**config.mk**
```make
export PLATFORM = asap7
export DESIGN_NAME = fetch_unit
export DESIGN_NICKNAME = d
export VERILOG_FILES = /design/src/rtl/fetch_unit.sv
export SDC_FILE = /design/constraint.sdc
export NUM_CORES = 1
export LEC_CHECK = 0
export BUFFER_PORTS_ARGS = -buffer_cell BUFx2_ASAP7_75t_R
export CORE_MARGIN = 1
export CORE_UTILIZATION = 50
export CORNER = WC
export DETAILED_ROUTE_END_ITERATION = 8
export PLACE_DENSITY = 0.79
export SLEW_MARGIN = 5
export SYNTH_ARGS = -nofsm -noshare
export SYNTH_HDL_FRONTEND = slang
export SYNTH_SLANG_ARGS = --single-unit
```
**constraint.sdc**
```tcl
# times in ps, capacitances in fF
create_clock -name clk -period 570 [get_ports clk]
set_input_delay 171 -clock clk [delete_from_list [all_inputs] [get_ports clk]]
set_output_delay 171 -clock clk [all_outputs]
set_load 5 [all_outputs]
```
**src/rtl/fetch_unit.sv**
```systemverilog
// Instruction fetch stage: owns the PC and holds each instruction for two execute cycles.
// Optional MISALIGN_TRAP_EN halts the stage on a misaligned jump target instead of aligning it.
module fetch_unit #(
  parameter logic [31:0] RESET_PC  = 32'h0000_0000,
  parameter logic [31:0] NOP_INSTR = 32'h0000_0013
) (
  input  logic        clk,
  input  logic        rst,
  input  logic        stall,
  input  logic        j_signal,
  input  logic [31:0] jump,
  input  logic [31:0] imem_rdata,
  output logic [31:0] imem_addr,
  output logic [31:0] instr_out,
  output logic [31:0] pc_output,
  output logic        instr_valid,
  output logic        exec_phase,
  output logic        misaligned,
  output logic [31:0] instret
);

`ifdef MISALIGN_TRAP_EN
  typedef enum logic [2:0] {FETCH, LATCH, EXEC_B, EXEC_A, HALT} state_t;
`else
  typedef enum logic [1:0] {FETCH, LATCH, EXEC_B, EXEC_A} state_t;
`endif

  state_t      state, state_next;
  logic [31:0] pc, next_pc, pc_plus4, jump_target;
  logic        take_jump;

`ifdef MISALIGN_TRAP_EN
  logic bad_jump, misaligned_q, trap_pending;

  assign bad_jump    = j_signal && (jump[1:0] != 2'b00);
  assign take_jump   = j_signal && !bad_jump;
  assign jump_target = jump;
  assign misaligned  = misaligned_q;
`else
  assign take_jump   = j_signal;
  assign jump_target = jump & ~32'd3;
  assign misaligned  = 1'b0;
`endif

  assign pc_plus4   = pc + 32'd4;
  assign imem_addr  = pc;
  assign exec_phase = (state == EXEC_B);

  always_comb begin
    state_next = state;
    case (state)
      FETCH:  state_next = LATCH;
      LATCH:  state_next = EXEC_B;
      EXEC_B: state_next = EXEC_A;
`ifdef MISALIGN_TRAP_EN
      EXEC_A: state_next = trap_pending ? HALT : FETCH;
      HALT:   state_next = HALT;
`else
      EXEC_A: state_next = FETCH;
`endif
      default: state_next = FETCH;
    endcase
  end

  always_ff @(posedge clk) begin
    if (!rst) begin
      state       <= FETCH;
      pc          <= RESET_PC;
      next_pc     <= RESET_PC;
      pc_output   <= RESET_PC;
      instr_out   <= NOP_INSTR;
      instr_valid <= 1'b0;
      instret     <= 32'd0;
`ifdef MISALIGN_TRAP_EN
      misaligned_q <= 1'b0;
      trap_pending <= 1'b0;
`endif
    end else if (!stall) begin
      state <= state_next;
      case (state)
        LATCH: begin
          instr_out   <= imem_rdata;
          pc_output   <= pc;
          instr_valid <= 1'b1;
        end
        EXEC_B: begin
          next_pc <= take_jump ? jump_target : pc_plus4;
`ifdef MISALIGN_TRAP_EN
          if (bad_jump) begin
            misaligned_q <= 1'b1;
            trap_pending <= 1'b1;
          end
`endif
        end
        EXEC_A: begin
          instr_out   <= NOP_INSTR;
          instr_valid <= 1'b0;
`ifdef MISALIGN_TRAP_EN
          // A trapped instruction does not retire and leaves the PC where it was.
          if (!trap_pending) begin
            pc      <= next_pc;
            instret <= instret + 32'd1;
          end
`else
          pc      <= next_pc;
          instret <= instret + 32'd1;
`endif
        end
        default: ;
      endcase
    end
  end

endmodule

```
# Yosys cells after proc, flatten, opt, wreduce, memory -nomap -nowiden
# Cells that the tools add are included.
# Widths: inputs -> output; s select.
[op_classes]
n_addsub = 2
mul = 0
n_div = 0
n_lt_le_gt_ge = 0
eq_ne = 3
shift = 0
mux = 4
bitwise_logic = 1
reduce_logical = 6
[op_table]
columns = ["op", "count"]
rows = [
  ["$pmux 32 s2", 1],
  ["$add 32x1->32 const B", 1],
  ["$add 32x3->32 const B", 1],
  ["$mux 32", 1],
  ["$pmux 2 s4", 1],
  ["$reduce_and 2->1", 4],
  ["$eq 2x2->1 const B", 2],
  ["$eq 2x1->1 const B", 1],
  ["$logic_not 2->1", 1],
  ["$pmux 1 s2", 1],
  ["$reduce_bool 2->1", 1],
  ["$not 1->1", 1],
]
[word_totals]
register_bits = 163
latchBits = 0
ramBits = 0
mem_bits_ro = 0
inputBits = 68
output_inout_bits = 131
memories = 0

# Depth between registers and ports, before layout
# Gate-level depths: netlist (run 1).
[depth]
word_depth = 3
mapped_depth = 9

# Worst setup path after synthesis (run 1)
# No wires, ideal clock.
[synth_path]
kind = "input-to-reg"
from = "input stall"
to = "register instret[30]"
arrival_time_ps = 601.3
required_ps = 542.7
path_slack_ps = -58.6
stages = 7
cell_sequence = "OR5x1 > OR4x1 > OR4x1 > OR4x1 > OAI21x1 > OA211x2 > BUFx3"
[synth_via]
elab_chain_len = 2
[synth_rtl]
columns = ["element", "line_no", "text"]
rows = [
  ["start: declaration", "9", "input logic stall,"],
  ["$not 1->1 (no source line)", "--", ""],
  ["$reduce_and 2->1 (no source line)", "--", ""],
  ["end signal: assignment", "106", "instret <= instret + 32'd1;"],
  ["end: declaration", "19", "output logic [31:0] instret"],
]
# No other way between the ends.
# A chain may end at the register's enable or synchronous reset.

# Worst setup path after layout (run 1)
[layout_path]
from = "register state[1]"
to = "output exec_phase"
[layout_via]
elab_chain_len = 1
[layout_rtl]
columns = ["element", "line_no", "text"]
rows = [
  ["start: declaration", "28", "state_t state, state_next;"],
  ["start signal: assignment", "79", "state <= state_next;"],
  ["$eq 2x2->1", "47", "assign exec_phase = (state == EXEC_B);"],
  ["end: declaration", "17", "output logic exec_phase,"],
]
# No other way between the ends.

==> flow_summary.toml, run 1 <==
[final_layout]
drive_gt1_share_pct = 41.1
finalNetCount = 1099
antenna_cells = 0
post-route-util_pct = 57.3
syn2layout_area_growth_pct = 12.3
seq_area_um2 = 47.5
multi_input_area_um2 = 46.3
fill_cells = 1162
instances_no_fill = 1154

[logic_synthesis]
ys_ff_latch = 163
yosysTopAreaCell = "DFFHQNx1"
avgSynthCellArea_um2 = 0.119
netlist_area_um2 = 114
yosys_warnings = 1
synth_top_cells_by_area = "DFFHQNx1, BUFx2, OA211x2"
seq_area_frac_synth_pct = 41.7
synth_top_area_share_pct = 41.7
synth_nets = 1027
syn_inst = 959
yosys.cell_types.count = 25

[status]
outcome = "finished clean"

[min_path]
min_path_type = "primary input to flip-flop"

[floorplan]
start_util_pct = 51.0
io_pins = 199
die-area_um2 = 293
rows = 55
core_area_um2 = 224
die_w_um = 17.1
fp.dieH_um = 17.1

[timing]
slew_headroom_pct = 48.6
fin_skew_ps = 9.22
slew_violations = 0
layout_min_cycle_time_ps = 550
fin_crit_sh_pct = 96.4
setup_viol = 0
grt_setup_unrepaired = "false"
hold_viol = 0
worstMarginPinSlew_ps = 164
max_freq_mhz = 1820

[cts]
cts.path.max_buffers = 2
clockRootBuffer = "BUFx4"
cts_tree = "done"
clk_pin_slew_worst_paths_ps = 26
htree_levels = 4
clk_latency_ps = 125
cts_buffers = 17
hold_buffers = 0
cts.sinks = 163

[setup_path]
crit_arrival_ps = 379
endpoint_kind = "output port"
critical_path_class = "flip-flop to output port"
slowest_delay_ps = 104
start_kind = "flip-flop"
path_cells = "BUFx12f, INVx2, AND2x2, BUFx2"
path_buf_inv = 3
cp_slowest_cell = "DFFHQNx2"
worstPathRequired_ps = 399
path_max_fanout = 37
cp_top_family = "buffers and inverters"

[global_route]
track_usage_pct = 9.39
grt_pass1_wl_mm = 3.64
grt_pass1_vias = 7430
overflow = 0
grt_max_degree = 96

[pwr]
p_per_area_nw_per_um2 = 4830
leakage_nw = 1840
total_power_w = 0.000619
peakVddDrop_v = 0.00209

[place]
dp.cells = 1121
place_hpwl_mm = 1.62
io_buffers = 195
gp_congestion = 0.538

[route]
routed_wl_mm = 2.31
wire_per_inst_um = 2.00
ant_nets = 0
vias = 7994
via_per_inst = 6.93
remaining_drc_errors = 0
drt_pass1_iterations = 4
drtIter0Drc = 233

[flow_run]
drv_cap = 0
[Yosys cell counts]
library cell	number
BUFx2	171
INVx1	169
DFFHQNx1	163
OA211x2	91
AO21x1	68
NAND2x1	56
OR3x1	37
AO32x1	32
AND3x1	31
OA21x2	29
OR4x1	22
OAI21x1	20
XNOR2x2	18
OR2x2	17
AND2x2	11
NOR2x1	8
OR5x1	5
AOI21x1	2
BUFx3	2
XNOR2x1	2
AND3x2	1
AOI211x1	1
BUFx6f	1
TIELOx1	1
XOR2x2	1
[per-layer routing]
metal | up-vias | wire [um] | share of wire, % | track usage [%]
M5 | 0 | 70 | 3.0 | 2.45
M6 | 0 | 0 | 0 | 0
M4 | 95 | 213 | 9.2 | 2.98
M1 | 3210 | - | - | -
M2 | 4224 | 980 | 42 | 23.0
M3 | 465 | 1040 | 45 | 17.6
M7 | - | 0 | 0 | 0
[per-stage QoR]
| stage | setup TNS, ps | hold slack, ps | cell area (um^2) | setup WS [ps] |
|---|---|---|---|---|
| floorplan | -356 | 82.5 | 114 | -57.5 |
| global route | 0 | 71.9 | 128 | 5.01 |
| finish | 0 | 81.4 | 128 | 20.3 |
| global placement | -288 | 86.9 | 121 | -32.4 |
| CTS | 0 | 77.0 | 128 | 5.62 |
| detailed placement | -308 | 86.0 | 121 | -32.6 |
[final cells by class]
type	instances	share of cell area, %
Tie cell	1	0.0341
Tap cell	110	2.50
Clock inverter	11	1.45
Inverter	169	5.78
Multi-Input combinational cell	452	36.2
Sequential cell	163	37.1
Timing Repair Buffer	227	13.3
Clock buffer	21	3.63
[cells by family after synthesis]
group                  after synthesis  synth area share, %
AO/OA/AOI/OAI                      243                 22.8
XOR/XNOR                            21                 2.98
buffers and inverters              343                 17.7
flip-flops                         163                 41.7
other                                1               0.0383
AND/OR/NAND/NOR                    188                 14.8
[worst reg2reg max path: stages, from the launching register on]
cell      delay (ps)
DFFHQNx2         104
BUFx2             40
OR5x1             70
OR4x1             67
OR4x1             79
OR4x1             94
OAI21x1           27
AND3x2            43
[cells in the final DEF, fill, tap and decap left out, drive strengths merged]
| cell | count |
|---|---|
| AND3 | 32 |
| AO32 | 32 |
| BUF | 248 |
| XNOR2 | 20 |
| OAI21 | 20 |
| INV | 177 |
| OR4 | 22 |
| OR5 | 5 |
| OR3 | 37 |
| AO21 | 68 |
| XOR2 | 1 |
| OA211 | 91 |
| NAND2 | 56 |
| OR2 | 17 |
| TIELO | 1 |
| DFFHQN | 163 |
| AOI21 | 2 |
| AND2 | 11 |
| CKINVDC | 3 |
| NOR2 | 8 |
| AOI211 | 1 |
| OA21 | 29 |
[final timing paths]
check | startpoint | end | slack, ps | cells after the start
min | imem_rdata[24] | instr_out[24] | 81 | 2
max reg2reg | state[1] | instret[31] | 21 | 7
max | state[1] | exec_phase | 20 | 4
min reg2reg | next_pc[2] | next_pc[2] | 87 | 1
[flip-flops by register name, indices dropped and copies added (netlist names)]
signal	cells
imem_addr	32
instr_out	32
instr_valid	1
instret	32
next_pc	32
pc_output	32
state	2
[repair_timing]
item | 4_1_cts | 5_1_grt
setup buffers | 0 | 1
resized for setup | 7 | 1
setup endpoints to repair | 1 | 1
[power by group]
| part | internal (W) | switching [W] | total (W) |
|---|---|---|---|
| clock | 0.000147 | 0.000115 | 0.000262 |
| sequential | 0.000282 | 0.00000384 | 0.000286 |
| combinational | 0.0000306 | 0.0000399 | 0.0000718 |
Power figures use the tool's default switching activity.
==> inputs of run 2 (changes only) <==
--- a/config.mk
+++ b/config.mk
@@ -6,7 +6,7 @@
 export NUM_CORES = 1
 export LEC_CHECK = 0
 export BUFFER_PORTS_ARGS = -buffer_cell BUFx2_ASAP7_75t_R
-export CORE_MARGIN = 1
+export CORE_MARGIN = 2
 export CORE_UTILIZATION = 50
 export CORNER = WC
 export DETAILED_ROUTE_END_ITERATION = 8
==> run 2 against run 1 <==
  * Final cell count down 0.26%
  * Critical path depth stayed put
  * Setup slack better by 2.1 ps
  * Global-route usage decreased by 1.4 points
  * Register-to-register slack better by 3 ps
  * Die area increased by 25%
  * Hold slack lost 1.0 ps
  * Clock-buffer cell count increased by 4
  * Design area down 0.64%
  * First-iteration DRC count is 3.9% higher
  * Core utilization decreased by 0.16 points
  * Via count is 0.76% higher
  * Critical endpoint unchanged
  * Highest routed layer unchanged
==> flow_summary.toml, run 2 (synthesis results as in run 1) <==
[status]
outcome = "finished clean"

[route]
drt-m2-wl_mm = 1.03
vias = 8055
routed_wl_mm = 2.51
top_layer_used = "M5"
drt_pass1_iterations = 6
routed-wl-m4_um = 305
via_per_inst = 7.00
drtIter0Drc = 242
wl_m3_mm = 1.08
remaining_drc_errors = 0
wire_per_inst_um = 2.18
ant_nets = 0

[floorplan]
core_area_um2 = 223
rows = 55
die_w_um = 19.1
io_pins = 199
start_util_pct = 51.2
fp.dieH_um = 19.1
die-area_um2 = 365

[global_route]
grt_max_degree = 103
grt_pass1_wl_mm = 3.84
grt_pass1_vias = 7336
overflow = 0
track_usage_pct = 8.02

[timing]
fin_skew_ps = 9.07
slew_violations = 0
worstMarginPinSlew_ps = 221
fin_ws_ps = 22.4
setup_viol = 0
max_freq_mhz = 1830
layout_min_cycle_time_ps = 548
fin_crit_sh_pct = 96.1
grt_setup_unrepaired = "false"
fin_setup_tns_ps = 0
whs_ps = 80.4
slew_headroom_pct = 31.0
hold_viol = 0

[final_layout]
drive_gt1_share_pct = 40.8
post-route-util_pct = 57.1
final_common_cell = "BUFx2"
final_cell_mix = "BUFx2, INVx1, DFFHQNx1"
finalNetCount = 1096
antenna_cells = 0
syn2layout_area_growth_pct = 11.6
postLayoutCellArea_um2 = 127

[pwr]
p_per_area_nw_per_um2 = 4860
leakage_nw = 1830
peakVddDrop_v = 0.00181

[flow_run]
drv_cap = 0

[min_path]
holdPathEnd = "instr_out[17]"
min_path_cells = 2
min_path_type = "primary input to flip-flop"
min-delay-start = "imem_rdata[17]"

[cts]
clk_latency_ps = 125
cts.sinks = 163
clockRootBuffer = "BUFx4"
cts_buffers = 17
cts_tree = "done"
clk_pin_slew_worst_paths_ps = 25
hold_buffers = 0
cts.path.max_buffers = 2
htree_levels = 4

[setup_path]
start_kind = "flip-flop"
rr_startpoint = "state[1]"
endpoint_kind = "output port"
crit_arrival_ps = 377
regToRegSetupSlack_ps = 24
rr_worst_depth = 7
timing.rr.end = "instret[30]"
critical_path_class = "flip-flop to output port"
path_max_fanout = 19
worstPathRequired_ps = 399

[place]
post_dp_cell_area_um2 = 121
gp_congestion = 0.538
place_hpwl_mm = 1.78
pre_cts_slack_ps = -33.5
io_buffers = 195
-- run 2: layout make-up --
| type | count | area [um^2] |
|---|---|---|
| sequential | 163 | 47.5 |
| tie | 1 | 0.0437 |
| clock inverter | 7 | 0.642 |
| timing repair buffer | 224 | 16.9 |
| multi-input combinational | 452 | 46.3 |
| fill | 1181 | 95.6 |
| clock buffer | 25 | 5.26 |
| inverter | 169 | 7.39 |
| tap | 110 | 3.21 |
-- run 2: routing by layer --
layer  track usage (%)  up-vias
M3                14.4      530
M6                   0        0
M1                   -     3205
M7                   0        -
M2                18.8     4220
M4                4.09      100
M5                2.17        0
-- run 2: metrics by stage --
stage	instances	power, W
6_report	1151	0.000619
3_5_place_dp	1116	0.000367
4_1_cts	1148	0.000622
2_1_floorplan	959	0.000356
3_3_place_gp	1116	0.000366
5_1_grt	1151	0.000635
-- run 2: worst max-delay path, stage by stage, from the launching register on --
cell      delay (ps)
DFFHQNx2         106
BUFx12f           43
INVx1             24
AND2x2            37
BUFx3             38
-- run 2: how the worst max path moves through the flow --
| stage | from | end | slack [ps] | cells past startpoint |
|---|---|---|---|---|
| floorplan | stall | instret[30] | -58 | 7 |
| global route | state[1] | exec_phase | 7 | 4 |
| CTS | state[1] | exec_phase | 6 | 4 |
| global placement | stall | instret[31] | -31 | 7 |
| finish | state[1] | exec_phase | 22 | 4 |
| detailed placement | stall | instret[31] | -33 | 7 |
-- run 2: timing repair --
| action | CTS | global route |
|---|---|---|
| setup buffers | 0 | 2 |
| cloned | 0 | 1 |
| setup endpoints to repair | 1 | 1 |
| gates resized for setup | 7 | 1 |
-- run 2: report_power, final --
group / leakage [nW] / internal [W] / total, W / switching (W)
Combinational: 1290 / 0.0000307 / 0.0000722 / 0.0000402
Clock: 120 / 0.000157 / 0.000261 / 0.000104
Sequential: 420 / 0.000282 / 0.000286 / 0.00000390
==> inputs of run 3 (changes only) <==
--- a/config.mk
+++ b/config.mk
@@ -5,7 +5,7 @@
 export SDC_FILE = /design/constraint.sdc
 export NUM_CORES = 1
 export LEC_CHECK = 0
-export BUFFER_PORTS_ARGS = -buffer_cell BUFx2_ASAP7_75t_R
+export BUFFER_PORTS_ARGS = -buffer_cell BUFx4_ASAP7_75t_R
 export CORE_MARGIN = 2
 export CORE_UTILIZATION = 50
 export CORNER = WC
==> constraint.sdc (replaced) <==
# times in ps, capacitances in fF
create_clock -name clk -period 570 [get_ports clk]
set_input_delay 0 -clock clk [delete_from_list [all_inputs] [get_ports clk]]
set_output_delay 0 -clock clk [all_outputs]
set_load 5 [all_outputs]
==> run 3 against run 2 <==
  * Design area up 14%
  * Sequential share of layout area down 4.5 points
  * Setup slack better by 28 ps
  * Non-clock buffer count up 163
  * Via count up 12%
  * Critical path type is now flip-flop to flip-flop
==> flow_summary.toml, run 3 (synthesis results as in run 1) <==
[status]
outcome = "finished clean"

[place]
dp.cells = 1110
gp_congestion = 0.534
place_hpwl_mm = 1.81
io_buffers = 195

[timing]
slew_violations = 0
max_freq_mhz = 1920
hold_viol = 0
worstMarginPinSlew_ps = 290
slew_headroom_pct = 9.33
layout_min_cycle_time_ps = 520
setup_viol = 0
grt_setup_unrepaired = "false"
fin_crit_sh_pct = 91.2
fin_skew_ps = 8.89
fin_setup_tns_ps = 0

[route]
routed_wl_mm = 2.82
wire_per_inst_um = 2.14
vias = 8982
ant_nets = 0
via_per_inst = 6.84
drt_pass1_iterations = 4
remaining_drc_errors = 0
drtIter0Drc = 166

[global_route]
gr-usage-m3_pct = 17.7
track_usage_pct = 8.95
overflow = 0
grt_pass1_wl_mm = 4.28
grt_use_m4_pct = 3.44
grt_pass1_vias = 8412
grt_max_degree = 123
top_usage_layer = "M2"
m2_usage_pct = 20.3

[flow_run]
drv_cap = 0

[cts]
hold_buffers = 164
cts_resized = 0
cts.path.max_buffers = 2
cts_tree = "done"
clockRootBuffer = "BUFx4"
clk_latency_ps = 125
cts_buffers = 17
clk_pin_slew_worst_paths_ps = 25
htree_levels = 4
cts_setup_buffers = 0
cts.sinks = 163

[floorplan]
rows = 55
start_util_pct = 51.2
die-area_um2 = 365
io_pins = 199
fp.dieH_um = 19.1
core_area_um2 = 223
die_w_um = 19.1

[final_layout]
multi_input_area_um2 = 46.3
antenna_cells = 0
finalNetCount = 1259
fill_cells = 1068
final_common_cell = "BUFx4"
drive_gt1_share_pct = 48.8
final_cell_mix = "BUFx4, BUFx2, INVx1"
instances_no_fill = 1314
syn2layout_area_growth_pct = 26.8
seq_area_um2 = 47.5

[setup_path]
crit_arrival_ps = 637
critical_path_class = "flip-flop to flip-flop"
path_cells = "OR4x1, OR3x1, OR3x1, XNOR2x2, AO21x1, OA211x2, BUFx2"
slowest_delay_ps = 104
path_max_fanout = 13
start_kind = "flip-flop"
regToRegSetupSlack_ps = 50
cp_slowest_cell = "OR3x1"
crit_top_cell = "OR3x1"
endpoint_kind = "flip-flop"
worstPathRequired_ps = 687

[pwr]
p_per_area_nw_per_um2 = 4470
leakage_nw = 2300
peakVddDrop_v = 0.00205

[min_path]
min_path_type = "primary input to flip-flop"
==> run 3: cell count changes in the layout (fill, tap and decap cells not counted), sizes merged <==
| cell | before | now |
|---|---|---|
| BUF | 249 | 412 |
==> run 3: power by group <==
part / total [W] / internal (W) / switching, W / leakage (nW)
clock network: 0.000266 / 0.000160 / 0.000105 / 122
logic: 0.0000951 / 0.0000485 / 0.0000449 / 1750
registers: 0.000286 / 0.000282 / 0.00000381 / 420
==> run 3: layout make-up <==
type,count,area share [%]
clock buffer,25,3.73
clock inverter,7,0.423
inverter,169,5.11
multi-input combinational,452,32.0
sequential,163,32.9
tap,110,2.22
tie,1,0.0302
timing repair buffer,387,23.6
==> run 3: per-layer routing <==
metal  part of all wire [%]  wire [um]
M2                       39       1090
M3                       47       1320
M4                       11        309
M5                      3.5         99
M6                        0          0
M7                        0          0
==> run 3: critical path, delay by kind of cell (launching register included) <==
family | cells | cell delay, ps
AND/OR/NAND/NOR | 3 | 252
flip-flops | 1 | 104
AO/OA/AOI/OAI | 2 | 82
XOR/XNOR | 1 | 44
buffers and inverters | 1 | 31
==> run 3: worst paths after layout <==
kind                                      to           from  cells after the start
worst min register to register    next_pc[2]     next_pc[2]                      1
worst max register to register   next_pc[20]   imem_addr[6]                      7
worst min-delay path            instr_out[4]  imem_rdata[4]                      5
worst max-delay path             next_pc[20]   imem_addr[6]                      7
==> run 3: per-stage QoR <==
step	util (%)	area, um^2	worst slack (ps)	hold WS (ps)	total power [W]
global placement	56.6	126	57.0	53.6	0.000374
finish	64.9	145	50.2	3.29	0.000647
detailed placement	56.6	126	54.9	53.9	0.000375
global route	64.9	145	35.1	-0.147	0.000662
floorplan	-	114	1.07	31.4	0.000356
CTS	64.6	144	52.3	0.00483	0.000647
